$ cat config.mk
export PLATFORM = ihp-sg13g2
export DESIGN_NAME = acumulador_booth_flat
export DESIGN_NICKNAME = d
export VERILOG_FILES = /design/src/rtl/acumulador_booth_if.sv /design/src/rtl/acumulador_booth.sv /design/src/flat_wrapper.sv
export SDC_FILE = /design/constraint.sdc
export NUM_CORES = 1
export LEC_CHECK = 0
export BUFFER_PORTS_ARGS = -buffer_cell sg13g2_buf_4
export CAP_MARGIN = 10
export CORE_MARGIN = 20
export CORE_UTILIZATION = 25
export DETAILED_ROUTE_END_ITERATION = 12
export HOLD_SLACK_MARGIN = 0.05
export SLEW_MARGIN = 0
export SYNTH_ARGS = -nofsm -noshare
export SYNTH_HDL_FRONTEND = slang
export SYNTH_SLANG_ARGS = --single-unit
$ cat constraint.sdc
create_clock -name clk -period 3.3 [get_ports clk]
set_input_delay 0.495 -clock clk [delete_from_list [all_inputs] [get_ports clk]]
set_output_delay 0.495 -clock clk [all_outputs]
set_load 0.03 [all_outputs]
$ cat src/rtl/acumulador_booth_if.sv
// Product/sum interface between the Booth multiplier, the accumulator and its consumer.
// The accumulator is the slave. The multiplier and the consumer together form the master.
interface acumulador_booth_if #(
  parameter int NUM_BITS  = 3,
  parameter int ACC_BITS  = 8,
  parameter int NUM_TERMS = 4,
  localparam int CNT_BITS = $clog2(NUM_TERMS + 1)
);
  logic                    fin;
  logic [2*NUM_BITS-1:0]   resultado;
  logic                    limpiar;
  logic                    ack;
  logic [ACC_BITS-1:0]     suma;
  logic                    valido;
  logic                    ocupado;
  logic [CNT_BITS-1:0]     cuenta;
  logic                    desbordamiento;
  logic                    perdido;

  modport slave (
    input  fin, resultado, limpiar, ack,
    output suma, valido, ocupado, cuenta, desbordamiento, perdido
  );

  modport master (
    output fin, resultado, limpiar, ack,
    input  suma, valido, ocupado, cuenta, desbordamiento, perdido
  );
endinterface

$ cat src/rtl/acumulador_booth.sv
// Saturating accumulator of NUM_TERMS signed Booth products, captured on rising edges of fin.
// The completed sum is handed to the consumer with a valid/ack handshake.
module acumulador_booth #(
  parameter int NUM_BITS  = 3,
  parameter int ACC_BITS  = 8,
  parameter int NUM_TERMS = 4,
  localparam int CNT_BITS = $clog2(NUM_TERMS + 1)
) (
  input logic                clk,
  input logic                rst_n,
  acumulador_booth_if.slave  bus
);

  typedef enum logic {ACUM = 1'b0, LISTO = 1'b1} estado_t;

  localparam logic [CNT_BITS-1:0] ULTIMO  = CNT_BITS'(NUM_TERMS - 1);
  localparam logic [ACC_BITS-1:0] SAT_MAX = {1'b0, {(ACC_BITS-1){1'b1}}};
  localparam logic [ACC_BITS-1:0] SAT_MIN = {1'b1, {(ACC_BITS-1){1'b0}}};

  estado_t              estado_q, estado_d;
  logic                 fin_q;
  logic                 evento;
  logic [ACC_BITS-1:0]  suma_q, suma_d;
  logic [CNT_BITS-1:0]  cuenta_q, cuenta_d;
  logic                 desb_q, desb_d;
  logic                 perdido_q, perdido_d;

  logic [ACC_BITS:0]    prod_ext, suma_ext, total;
  logic [ACC_BITS-1:0]  suma_sat;
  logic                 satura;

  assign evento = bus.fin & ~fin_q;

  // One guard bit is enough: the top two bits of the sum differ exactly when it overflows.
  assign prod_ext = {{(ACC_BITS+1-2*NUM_BITS){bus.resultado[2*NUM_BITS-1]}}, bus.resultado};
  assign suma_ext = {suma_q[ACC_BITS-1], suma_q};
  assign total    = prod_ext + suma_ext;
  assign satura   = total[ACC_BITS] ^ total[ACC_BITS-1];

  always_comb begin
    if (!satura)             suma_sat = total[ACC_BITS-1:0];
    else if (total[ACC_BITS]) suma_sat = SAT_MIN;
    else                      suma_sat = SAT_MAX;
  end

  always_comb begin
    // NOTE: every variable gets a default first, so no path leaves it unassigned and no latch is inferred.
    estado_d  = estado_q;
    suma_d    = suma_q;
    cuenta_d  = cuenta_q;
    desb_d    = desb_q;
    perdido_d = perdido_q;

    if (bus.limpiar) begin
      estado_d  = ACUM;
      suma_d    = '0;
      cuenta_d  = '0;
      desb_d    = 1'b0;
      perdido_d = 1'b0;
    end else begin
      case (estado_q)
        ACUM: begin
          if (evento) begin
            suma_d   = suma_sat;
            cuenta_d = cuenta_q + 1'b1;
            desb_d   = desb_q | satura;
            if (cuenta_q == ULTIMO) estado_d = LISTO;
          end
        end
        LISTO: begin
          // A product that arrives while the sum waits for ack is dropped, even if ack is also present.
          if (evento) perdido_d = 1'b1;
          if (bus.ack) begin
            estado_d = ACUM;
            suma_d   = '0;
            cuenta_d = '0;
            desb_d   = 1'b0;
          end
        end
        default: estado_d = ACUM;
      endcase
    end
  end

  // fin_q resets high, so a fin already high when reset is released does not count as a product.
  always_ff @(posedge clk or negedge rst_n) begin
    if (!rst_n) begin
      // NOTE: sequential state uses non-blocking assignments so that every flop samples pre-edge values.
      estado_q  <= ACUM;
      fin_q     <= 1'b1;
      suma_q    <= '0;
      cuenta_q  <= '0;
      desb_q    <= 1'b0;
      perdido_q <= 1'b0;
    end else begin
      estado_q  <= estado_d;
      fin_q     <= bus.fin;
      suma_q    <= suma_d;
      cuenta_q  <= cuenta_d;
      desb_q    <= desb_d;
      perdido_q <= perdido_d;
    end
  end

  assign bus.suma           = suma_q;
  assign bus.cuenta         = cuenta_q;
  assign bus.desbordamiento = desb_q;
  assign bus.perdido        = perdido_q;
  assign bus.valido         = (estado_q == LISTO);
  assign bus.ocupado        = (estado_q == LISTO);

endmodule

$ cat src/flat_wrapper.sv
// flat-port wrapper written by rule: the top's interface ports become plain ports
module acumulador_booth_flat 
#(
  parameter int NUM_BITS  = 3,
  parameter int ACC_BITS  = 8,
  parameter int NUM_TERMS = 4,
  localparam int CNT_BITS = $clog2(NUM_TERMS + 1)
)
  (clk, rst_n, bus_fin, bus_resultado, bus_limpiar, bus_ack, bus_suma, bus_valido, bus_ocupado, bus_cuenta, bus_desbordamiento, bus_perdido);
  acumulador_booth_if #(.NUM_BITS(NUM_BITS), .ACC_BITS(ACC_BITS), .NUM_TERMS(NUM_TERMS)) bus_i ();
  input logic clk;
  input logic rst_n;
  input wire logic [$bits(bus_i.fin)-1:0] bus_fin;
  input wire logic [$bits(bus_i.resultado)-1:0] bus_resultado;
  input wire logic [$bits(bus_i.limpiar)-1:0] bus_limpiar;
  input wire logic [$bits(bus_i.ack)-1:0] bus_ack;
  output wire logic [$bits(bus_i.suma)-1:0] bus_suma;
  output wire logic [$bits(bus_i.valido)-1:0] bus_valido;
  output wire logic [$bits(bus_i.ocupado)-1:0] bus_ocupado;
  output wire logic [$bits(bus_i.cuenta)-1:0] bus_cuenta;
  output wire logic [$bits(bus_i.desbordamiento)-1:0] bus_desbordamiento;
  output wire logic [$bits(bus_i.perdido)-1:0] bus_perdido;
  assign bus_i.fin = bus_fin;
  assign bus_i.resultado = bus_resultado;
  assign bus_i.limpiar = bus_limpiar;
  assign bus_i.ack = bus_ack;
  assign bus_suma = bus_i.suma;
  assign bus_valido = bus_i.valido;
  assign bus_ocupado = bus_i.ocupado;
  assign bus_cuenta = bus_i.cuenta;
  assign bus_desbordamiento = bus_i.desbordamiento;
  assign bus_perdido = bus_i.perdido;
  acumulador_booth #(.NUM_BITS(NUM_BITS), .ACC_BITS(ACC_BITS), .NUM_TERMS(NUM_TERMS)) u_core (.clk(clk), .rst_n(rst_n), .bus(bus_i));
endmodule
==> impl_metrics.env, run 1 <==
export IMPL_powerDensity_nw_per_um2=199
export IMPL_overflow=0
export IMPL_worstPathRequired_ns=3.36
export IMPL_layout_drive_gt1_share=0.214
export IMPL_vias_per_cell=6.12
export IMPL_p_switching_mw=0.0837
export IMPL_drv_fanout=0
export IMPL_synth_cells=116
export IMPL_power_frac_comb=0.135
export IMPL_grt_usage=0.0334
export IMPL_hold_slack_ns=0.287
export IMPL_fin_crit_ns=1.68
export IMPL_intPower_mw=0.339
export IMPL_r2r_end="u_core.bus.desbordamiento$_DFFE_PN0P_"
export IMPL_htree_levels=2
export IMPL_seq_power_share=0.624
export IMPL_drtAntennaViolNets=0
export IMPL_clk_insertion_delay_late_ns=0.18
export IMPL_syn_nets=127
export IMPL_drc=0
export IMPL_fin_util=0.325
export IMPL_power_total_mw=0.422
export IMPL_ys_ff_latch=15
export IMPL_place_ws_ns=1.46
export IMPL_cts_made_buffers=5
export IMPL_finalSetupTns_ns=0
export IMPL_n_antenna_cell=0
export IMPL_finalSetupViolCount=0
export IMPL_ctsLongestPathBuffers=2
export IMPL_grt_max_degree=9
export IMPL_grt_pass1_vias=866
export IMPL_drv_slew=0
export IMPL_rows=21
export IMPL_clock_sinks=15
export IMPL_rsz0062_at_grt="false"
export IMPL_routedWlPerCell_um=24.9
export IMPL_endpoint_kind="flop"
export IMPL_synthToLayoutAreaGrowth_pct=24.7
export IMPL_fmax_mhz=596
export IMPL_fin_crit_sh=0.508
export IMPL_totalWireLength_mm=3.62
export IMPL_worstSetupStartpointType="input port"
export IMPL_min_from="u_core.bus.perdido$_DFFE_PN0P_"
export IMPL_worst_slew_pin_slew_ns=0.324
export IMPL_finalClockSkew_ns=0.00317
export IMPL_die_x_um=122
export IMPL_leakagePower_nw=285
export IMPL_wl_metal4_um=76
export IMPL_clkTransAtPathRegs_ns=0.04
export IMPL_port_buffers=25
export IMPL_outcome="finished, final reports clean"
export IMPL_worstReg2RegStart="u_core.bus.suma[1]$_DFFE_PN0P_"
export IMPL_cts_setup_buffers=0
export IMPL_antenna_found_initial=0
export IMPL_relSlewSlack=0.871
export IMPL_drt_iter0_markers=66
export IMPL_hold_viol_final=0
export IMPL_die_area_um2=15000
export IMPL_synth_area_per_cell_um2=14.7
export IMPL_r2r_slack_ns=1.74
export IMPL_max_cap_violations=0
export IMPL_synth_cell_types=24
export IMPL_place_hpwl_mm=2.88
export IMPL_initial_core_util=0.261
export IMPL_gp_congestion=0.508
export IMPL_hold_end="u_core.bus.perdido$_DFFE_PN0P_"
export IMPL_hold_buffers=0
export IMPL_worst_endpoint_arrival_ns=1.74
export IMPL_fin_nets=157
export IMPL_swShare=0.198
export IMPL_synthesis_area_um2=1700
export IMPL_r2r_cells=7
export IMPL_core_area_um2=6520
export IMPL_vias=888
export IMPL_boundaryPins=26
export IMPL_ys_seq_area_frac=0.432
export IMPL_taps=0
export IMPL_clockPowerShare=0.241
export IMPL_drt_metal2_wl_mm=1.96
export IMPL_fin_ws_ns=1.62
export IMPL_dr_pass1_iters=4
export IMPL_cp_max_fo=7
export IMPL_n_fill_cell=445
export IMPL_ir_drop_uv=1120
export IMPL_cts_root_buffer="buf_4"
export IMPL_grt_pass1_wl_mm=5.58
export IMPL_hp_class="reg -> reg"
export IMPL_cts_tree="done"
export IMPL_ys_warn_count=1
export IMPL_cts_resized=0
export IMPL_min_path_cells=2
export IMPL_die_height_um=122
export IMPL_wl_metal3_mm=1.58
export IMPL_path_class="in -> reg"
## per-layer routing
layer | up-vias | global-route usage | share of wire
Metal1 | 474 | - | -
Metal2 | 395 | 0.0866 | 0.54
Metal3 | 19 | 0.0514 | 0.44
Metal4 | 0 | 0 | 0.021
Metal5 | - | 0 | 0
## power by group through the flow
stage	logic, mW	clock network (mW)	registers [mW]
after global placement	0.0563	0	0.266
after global routing	0.0619	0.110	0.264
after detailed placement	0.0574	0	0.266
after CTS	0.0576	0.103	0.264
after floorplan	0.0245	0	0.271
final	0.0572	0.102	0.263
## critical path: stages
cell,delay (ns)
buf_4,0.07
a22oi_1,0.08
or3_1,0.18
a22oi_1,0.21
o21ai_1,0.23
or3_1,0.30
nor2b_1,0.11
a21oi_1,0.07
## cells by family after synthesis
family / share of synthesized area
mux: 0.0107
compound gates: 0.227
buf+inv: 0.0438
xor+xnor: 0.0427
simple gates: 0.243
flops: 0.432
## cells in the mapped netlist, drive strengths merged
cell / count / share of area
xnor2: 2 / 0.017
or3: 4 / 0.030
nand4: 3 / 0.019
nor2: 8 / 0.034
buf: 4 / 0.021
a21o: 7 / 0.052
a22oi: 3 / 0.019
nand3b: 1 / 0.0075
mux2: 1 / 0.011
and2: 1 / 0.0053
dfrbpq: 15 / 0.43
nand3: 4 / 0.021
nand2b: 9 / 0.048
xor2: 3 / 0.026
a21oi: 9 / 0.048
or2: 4 / 0.022
inv: 7 / 0.022
nor2b: 2 / 0.011
o21ai: 17 / 0.091
nor4: 1 / 0.0064
nand2: 9 / 0.038
a221oi: 2 / 0.017
## cell usage in the layout, fill, tap and decap left out
master	synthesis	routed
nand3_1	4	4
xnor2_1	2	2
nand2b_1	9	9
or2_1	3	3
inv_1	7	8
a22oi_1	3	3
or3_1	4	4
a21o_1	7	7
o21ai_1	17	17
or2_2	1	1
a21oi_1	9	9
mux2_1	1	1
dfrbpq_1	15	15
buf_1	3	2
nand2_1	9	9
nand3b_1	1	1
buf_4	1	30
nor2_1	8	8
a221oi_1	2	2
and2_1	1	1
xor2_1	3	3
nand4_1	3	3
nor2b_1	2	2
nor4_1	1	1
## area by class of cell
type                            instances  area [um^2]  area share
Clock buffer                            5         72.6      0.0342
Clock inverter                          1         5.44     0.00257
Inverter                                7         38.1      0.0180
Sequential cell                        15          735       0.347
Multi-Input combinational cell         90          891       0.420
Timing Repair Buffer                   27          377       0.178
## metrics by stage
step / instances / instance area [um^2]
final: 145 / 2120
after global routing: 145 / 2120
after CTS: 145 / 2120
after detailed placement: 139 / 2040
after global placement: 139 / 2040
after floorplan: 116 / 1700
## sequential cells by signal, summed over array words and instances, names as in the netlist
| name | count |
|---|---|
| u_core.bus.suma | 8 |
| u_core.bus.cuenta | 3 |
| u_core.bus.desbordamiento | 1 |
| u_core.bus.ocupado | 1 |
| u_core.fin_q | 1 |
| u_core.bus.perdido | 1 |
## how the worst max path moves through the flow
stage	from	slack, ns	endpoint	cells after the start
after floorplan	bus_resultado[1]	1.73	u_core.bus.desbordamiento$_DFFE_PN0P_	8
after global placement	bus_resultado[1]	1.54	u_core.bus.desbordamiento$_DFFE_PN0P_	8
after detailed placement	bus_resultado[1]	1.46	u_core.bus.desbordamiento$_DFFE_PN0P_	8
after CTS	bus_resultado[1]	1.66	u_core.bus.desbordamiento$_DFFE_PN0P_	8
after global routing	bus_resultado[0]	1.57	u_core.bus.desbordamiento$_DFFE_PN0P_	8
final	bus_resultado[1]	1.62	u_core.bus.desbordamiento$_DFFE_PN0P_	8
No activity file was read; power rests on OpenSTA's default activity.
==> run 2, diff against run 1 <==
--- a/config.mk
+++ b/config.mk
@@ -5,6 +5,7 @@
 export SDC_FILE = /design/constraint.sdc
 export NUM_CORES = 1
 export LEC_CHECK = 0
+export ABC_AREA = 1
 export BUFFER_PORTS_ARGS = -buffer_cell sg13g2_buf_4
 export CAP_MARGIN = 10
 export CORE_MARGIN = 20
==> constraint.sdc (replaced) <==
create_clock -name clk -period 1.5 [get_ports clk]
set_input_delay 0.225 -clock clk [delete_from_list [all_inputs] [get_ports clk]]
set_output_delay 0.225 -clock clk [all_outputs]
set_load 0.03 [all_outputs]
==> run 2 against run 1 <==
Non-clock buffer count rose by 8. Largest power group unchanged. Setup slack got worse by 1.4 ns. Hold slack got worse by 0.12 ns. Highest routed layer unchanged. Sequential power rose by 140%. Routed wire length fell by 10%. Die area rose by 0.21%. Global-route usage fell by 0.15 points. Synthesized cell count rose by 12%. Combinational power rose to 4.2 times the previous value.
==> impl_metrics.env, run 2 <==
export IMPL_min_from="bus_fin"
export IMPL_drc=0
export IMPL_fin_crit_ns=1.31
export IMPL_max_cap_violations=0
export IMPL_endpoint_kind="flop"
export IMPL_dr_pass1_iters=4
export IMPL_gp_congestion=0.490
export IMPL_worstPathRequired_ns=1.57
export IMPL_synth_area_leaders="dfrbpq_1 (43%), nand2_1 (24%), xor2_1 (7.7%)"
export IMPL_cts_tree="done"
export IMPL_n_antenna_cell=0
export IMPL_final_cell_mix="nand2_1 (56), buf_4 (32), dfrbpq_1 (15)"
export IMPL_worstReg2RegStart="u_core.bus.suma[0]$_DFFE_PN0P_"
export IMPL_finalClockSkew_ns=0.00507
export IMPL_use_metal4=0
export IMPL_hold_viol_final=0
export IMPL_regArea_um2=735
export IMPL_boundaryPins=26
export IMPL_metal2_usage=0.0819
export IMPL_powerDensity_nw_per_um2=500
export IMPL_dp_cells=160
export IMPL_layout_drive_gt1_share=0.240
export IMPL_grt_max_degree=9
export IMPL_syn_nets=141
export IMPL_wl_metal4_um=23
export IMPL_grt_usage=0.0319
export IMPL_initial_core_util=0.262
export IMPL_fin_util=0.336
export IMPL_cts_made_buffers=5
export IMPL_ys_ff_latch=15
export IMPL_htree_levels=2
export IMPL_wl_metal3_mm=1.43
export IMPL_synthToLayoutAreaGrowth_pct=28.2
export IMPL_core_area_um2=6520
export IMPL_hp_class="in -> reg"
export IMPL_synth_commonest_cells="nand2_1 (56), dfrbpq_1 (15), inv_1 (12)"
export IMPL_grt_pass1_wl_mm=5.50
export IMPL_synth_area_per_cell_um2=13.1
export IMPL_synth_cell_types=18
export IMPL_drt_metal2_wl_mm=1.80
export IMPL_grt_pass1_vias=923
export IMPL_totalWireLength_mm=3.25
export IMPL_synth_cells=130
export IMPL_die_height_um=123
export IMPL_crit_start="u_core.bus.suma[0]$_DFFE_PN0P_"
export IMPL_hold_slack_ns=0.166
export IMPL_synthFlopType="dfrbpq_1"
export IMPL_cts_root_buffer="buf_4"
export IMPL_cp_max_fo=8
export IMPL_worst_slew_pin_slew_ns=0.267
export IMPL_hold_buffers=0
export IMPL_cts_resized=0
export IMPL_worstSetupStartpointType="flop"
export IMPL_final_common_cell="nand2_1"
export IMPL_outcome="finished, final reports clean"
export IMPL_largest_register_ffs=8
export IMPL_vias_per_cell=5.16
export IMPL_clock_sinks=15
export IMPL_ctsLongestPathBuffers=2
export IMPL_multiInputGateArea_um2=858
export IMPL_fin_crit_sh=0.876
export IMPL_vias=861
export IMPL_ir_drop_uv=4840
export IMPL_cts_setup_buffers=0
export IMPL_drt_iter0_markers=80
export IMPL_leakagePower_nw=279
export IMPL_place_hpwl_mm=2.49
export IMPL_taps=0
export IMPL_grt_use_metal3=0.0498
export IMPL_drtAntennaViolNets=0
export IMPL_clk_insertion_delay_late_ns=0.18
export IMPL_clkTransAtPathRegs_ns=0.04
export IMPL_yosysTopAreaCellShare=0.431
export IMPL_busiest_layer="Metal2"
export IMPL_overflow=0
export IMPL_drv_slew=0
export IMPL_yosysMostFrequentCell="nand2_1"
export IMPL_drv_fanout=0
export IMPL_relSlewSlack=0.893
export IMPL_path_class="reg -> reg"
export IMPL_routedWlPerCell_um=19.5
export IMPL_worst_endpoint_arrival_ns=1.38
export IMPL_antenna_found_initial=0
export IMPL_ys_seq_area_frac=0.431
export IMPL_n_fill_cell=456
export IMPL_die_area_um2=15000
export IMPL_fin_cells=167
export IMPL_fin_nets=179
export IMPL_ys_warn_count=1
export IMPL_power_total_mw=1.09
export IMPL_rows=21
export IMPL_finalSetupViolCount=0
export IMPL_yosysTopAreaCell="dfrbpq_1"
export IMPL_die_x_um=123
export IMPL_port_buffers=25
export IMPL_synthesis_area_um2=1710
export IMPL_fmax_mhz=761
==> run 2: routing by layer <==
layer | vias to the layer above | part of all wire
Metal2 | 370 | 0.55
Metal1 | 485 | -
Metal3 | 6 | 0.44
Metal5 | - | 0
Metal4 | 0 | 0.0071
==> run 2: cells by family (layout without fill, tap and decap cells) <==
kind of cell | Yosys count | count (layout) | share of synthesized area
AOI/OAI and AO/OA | 6 | 6 | 0.0319
and+or+nand+nor | 83 | 83 | 0.386
buffers and inverters | 16 | 53 | 0.0660
xor gates and xnor gates | 10 | 10 | 0.0851
DFF | 15 | 15 | 0.431
==> run 2: worst paths after layout <==
check | to | slack, ns | cells past startpoint
setup / recovery | u_core.bus.suma[4]$_DFFE_PN0P_ | 0.19 | 15
hold / removal | u_core.fin_q$_DFF_PN1_ | 0.17 | 2
setup reg to reg | u_core.bus.suma[4]$_DFFE_PN0P_ | 0.19 | 15
hold reg to reg | u_core.bus.perdido$_DFFE_PN0P_ | 0.29 | 2
max in group asynchronous | u_core.bus.suma[7]$_DFFE_PN0P_ | 0.91 | 2
min in group asynchronous | u_core.fin_q$_DFF_PN1_ | 0.25 | 1
==> run 2: area by class of cell <==
type                            count  share of cell area
Clock buffer                        5              0.0332
Multi-Input combinational cell     99               0.393
Clock inverter                      1             0.00249
Inverter                           12              0.0299
Sequential cell                    15               0.336
Timing Repair Buffer               35               0.206
==> run 2: power by group <==
group / internal [mW] / total (mW) / switching (mW)
clock network: 0.124 / 0.223 / 0.0992
registers: 0.602 / 0.631 / 0.0294
logic: 0.108 / 0.239 / 0.131
==> run 2: metrics by stage <==
stage / setup WS (ns) / setup TNS, ns / area [um^2]
6_report: 0.186 / 0 / 2190
5_1_grt: -0.00134 / -0.00134 / 2190
4_1_cts: 0.132 / 0 / 2170
3_5_place_dp: 0.0606 / 0 / 2090
3_3_place_gp: 0.108 / 0 / 2090
2_1_floorplan: 0.167 / 0 / 1710
==> run 2: critical path, stage by stage, from the launching register on <==
cell and delay (ns):
dfrbpq_1 0.20, nand2_2 0.06, o21ai_1 0.13, nand2_1 0.09
nand2_2 0.05, nand2_2 0.05, nand2_2 0.04, nand2_2 0.05
nand2_2 0.04, nand2_2 0.07, nand2_1 0.07, nand4_1 0.10
buf_4 0.12, nand2_1 0.04, nand2_1 0.05, nand2_1 0.04
==> run 3, diff against run 2 <==
--- a/config.mk
+++ b/config.mk
@@ -7,11 +7,12 @@
 export LEC_CHECK = 0
 export ABC_AREA = 1
 export BUFFER_PORTS_ARGS = -buffer_cell sg13g2_buf_4
-export CAP_MARGIN = 10
+export CAP_MARGIN = 20
 export CORE_MARGIN = 20
 export CORE_UTILIZATION = 25
 export DETAILED_ROUTE_END_ITERATION = 12
 export HOLD_SLACK_MARGIN = 0.05
+export MAX_ROUTING_LAYER = Metal4
 export SLEW_MARGIN = 0
 export SYNTH_ARGS = -nofsm -noshare
 export SYNTH_HDL_FRONTEND = slang
==> run 3 against run 2 <==
Sequential power about the same. Power down 0.15%. Critical path depth unchanged. Setup slack better by 0.0012 ns. Utilization stayed put. Clock skew about the same. Final cell count is the same. Maximum frequency is essentially flat. Sequential share of layout area stayed put. Final area did not move. Flip-flop and latch count unchanged. Highest routed layer unchanged.
==> impl_metrics.env, run 3 (synthesis results as in run 2) <==
export IMPL_outcome="finished, final reports clean"
export IMPL_max_cap_violations=0
export IMPL_cts_tree="done"
export IMPL_worst_endpoint_arrival_ns=1.38
export IMPL_routedWlPerCell_um=19.4
export IMPL_fin_crit_sh=0.875
export IMPL_core_area_um2=6520
export IMPL_drt_metal2_wl_mm=1.80
export IMPL_die_height_um=123
export IMPL_hp_class="in -> reg"
export IMPL_cts_made_buffers=5
export IMPL_endpoint_kind="flop"
export IMPL_worst_slew_pin_slew_ns=0.254
export IMPL_finalSetupViolCount=0
export IMPL_cp_top_family="simple AND/OR/NAND/NOR gates"
export IMPL_final_cell_mix="nand2_1 (56), buf_4 (32), dfrbpq_1 (15)"
export IMPL_taps=0
export IMPL_antenna_found_initial=0
export IMPL_fmax_mhz=762
export IMPL_clk_insertion_delay_late_ns=0.18
export IMPL_drv_slew=0
export IMPL_powerDensity_nw_per_um2=500
export IMPL_cts_resized=0
export IMPL_hold_viol_final=0
export IMPL_wl_metal4_um=36
export IMPL_grt_usage=0.0447
export IMPL_drtAntennaViolNets=0
export IMPL_vias=844
export IMPL_grt_pass1_vias=926
export IMPL_layout_drive_gt1_share=0.240
export IMPL_relSlewSlack=0.899
export IMPL_leakagePower_nw=279
export IMPL_cp_max_fo=8
export IMPL_critical_path_max_stage_delay_ns=0.22
export IMPL_die_area_um2=15000
export IMPL_port_buffers=25
export IMPL_totalWireLength_mm=3.25
export IMPL_dr_max_layer_used="Metal4"
export IMPL_vias_per_cell=5.05
export IMPL_initial_core_util=0.262
export IMPL_power_total_mw=1.09
export IMPL_ctsLongestPathBuffers=2
export IMPL_n_antenna_cell=0
export IMPL_gp_congestion=0.604
export IMPL_ir_drop_uv=4860
export IMPL_path_class="reg -> reg"
export IMPL_crit_slowest_cell="dfrbpq_1"
export IMPL_place_hpwl_mm=2.49
export IMPL_overflow=0
export IMPL_boundaryPins=26
export IMPL_largest_register_ffs=8
export IMPL_grt_pass1_wl_mm=5.52
export IMPL_fin_util=0.336
export IMPL_fin_nets=179
export IMPL_drc=0
export IMPL_wl_metal3_mm=1.41
export IMPL_grt_max_degree=9
export IMPL_dr_pass1_iters=4
export IMPL_final_common_cell="nand2_1"
export IMPL_drv_fanout=0
export IMPL_fin_crit_ns=1.31
export IMPL_drt_iter0_markers=62
export IMPL_finalClockSkew_ns=0.00508
export IMPL_clock_sinks=15
export IMPL_synthToLayoutAreaGrowth_pct=28.2
export IMPL_cts_root_buffer="buf_4"
export IMPL_cp_cell_sequence="nor2_2 > o21ai_1 > nand2_1 > nand2_2 > nand2_2 > nand2_2 > nand2_2 > nand2_2 > nand2_2 > nand2_1 > nand4_1 > buf_4 > nand2_1 > nand2_1 > nand2_1"
export IMPL_die_x_um=123
export IMPL_finalSetupTns_ns=0
export IMPL_worstPathRequired_ns=1.57
export IMPL_path_buf_inv=1
export IMPL_worstSetupStartpointType="flop"
export IMPL_cpMostUsedCell="nand2_2"
export IMPL_clkTransAtPathRegs_ns=0.04
export IMPL_htree_levels=2
export IMPL_rows=21
-- run 3: cell counts in the layout (fill, tap and decap cells not counted) --
No cell type changed its count.
-- run 3: worst reg2reg max path: stages, from the launching register on --
cell	delay, ns
dfrbpq_1	0.22
nor2_2	0.05
o21ai_1	0.12
nand2_1	0.09
nand2_2	0.05
nand2_2	0.05
nand2_2	0.04
nand2_2	0.05
nand2_2	0.04
nand2_2	0.07
nand2_1	0.07
nand4_1	0.10
buf_4	0.12
nand2_1	0.04
nand2_1	0.05
nand2_1	0.04
-- run 3: where the power goes --
group	total (mW)	switching (mW)	internal (mW)
Clock	0.222	0.0980	0.124
Sequential	0.631	0.0290	0.602
Combinational	0.239	0.131	0.108
-- run 3: repair_timing --
item                                    CTS  global route
endpoints found under the setup margin    0             4
hold buffers                              0             0
setup buffers                             0             1
-- run 3: path summary, 6_finish.rpt --
| kind | startpoint | to | slack [ns] | cells past startpoint |
|---|---|---|---|---|
| max | u_core.bus.suma[1]$_DFFE_PN0P_ | u_core.bus.suma[4]$_DFFE_PN0P_ | 0.19 | 15 |
| max in group asynchronous | rst_n | u_core.bus.desbordamiento$_DFFE_PN0P_ | 0.92 | 2 |
| min | bus_fin | u_core.fin_q$_DFF_PN1_ | 0.17 | 2 |
| min reg2reg | u_core.bus.perdido$_DFFE_PN0P_ | u_core.bus.perdido$_DFFE_PN0P_ | 0.29 | 2 |
| min in group asynchronous | rst_n | u_core.fin_q$_DFF_PN1_ | 0.25 | 1 |
| max reg2reg | u_core.bus.suma[1]$_DFFE_PN0P_ | u_core.bus.suma[4]$_DFFE_PN0P_ | 0.19 | 15 |
-- run 3: per-stage QoR --
step,cell area [um^2],setup slack (ns),hold WS [ns],cells
after floorplan,1710,0.167,0.275,130
after global placement,2090,0.108,0.286,160
after detailed placement,2090,0.0606,0.289,160
after CTS,2170,0.132,0.161,166
after global routing,2190,-0.00133,0.155,167
final,2190,0.187,0.166,167
-- run 3: area by class of cell --
class | count | area, um^2
multi-input cells | 99 | 858
clock inverters | 1 | 5.44
clock buffers | 5 | 72.6
fillers | 456 | 4330
flip-flops and latches | 15 | 735
inverters | 12 | 65.3
repair buffers | 35 | 450
-- run 3: metal layers --
layer	vias up	global-route usage
Metal3	8	0.0498
Metal5	-	-
Metal1	485	-
Metal4	0	0
Metal2	351	0.0825
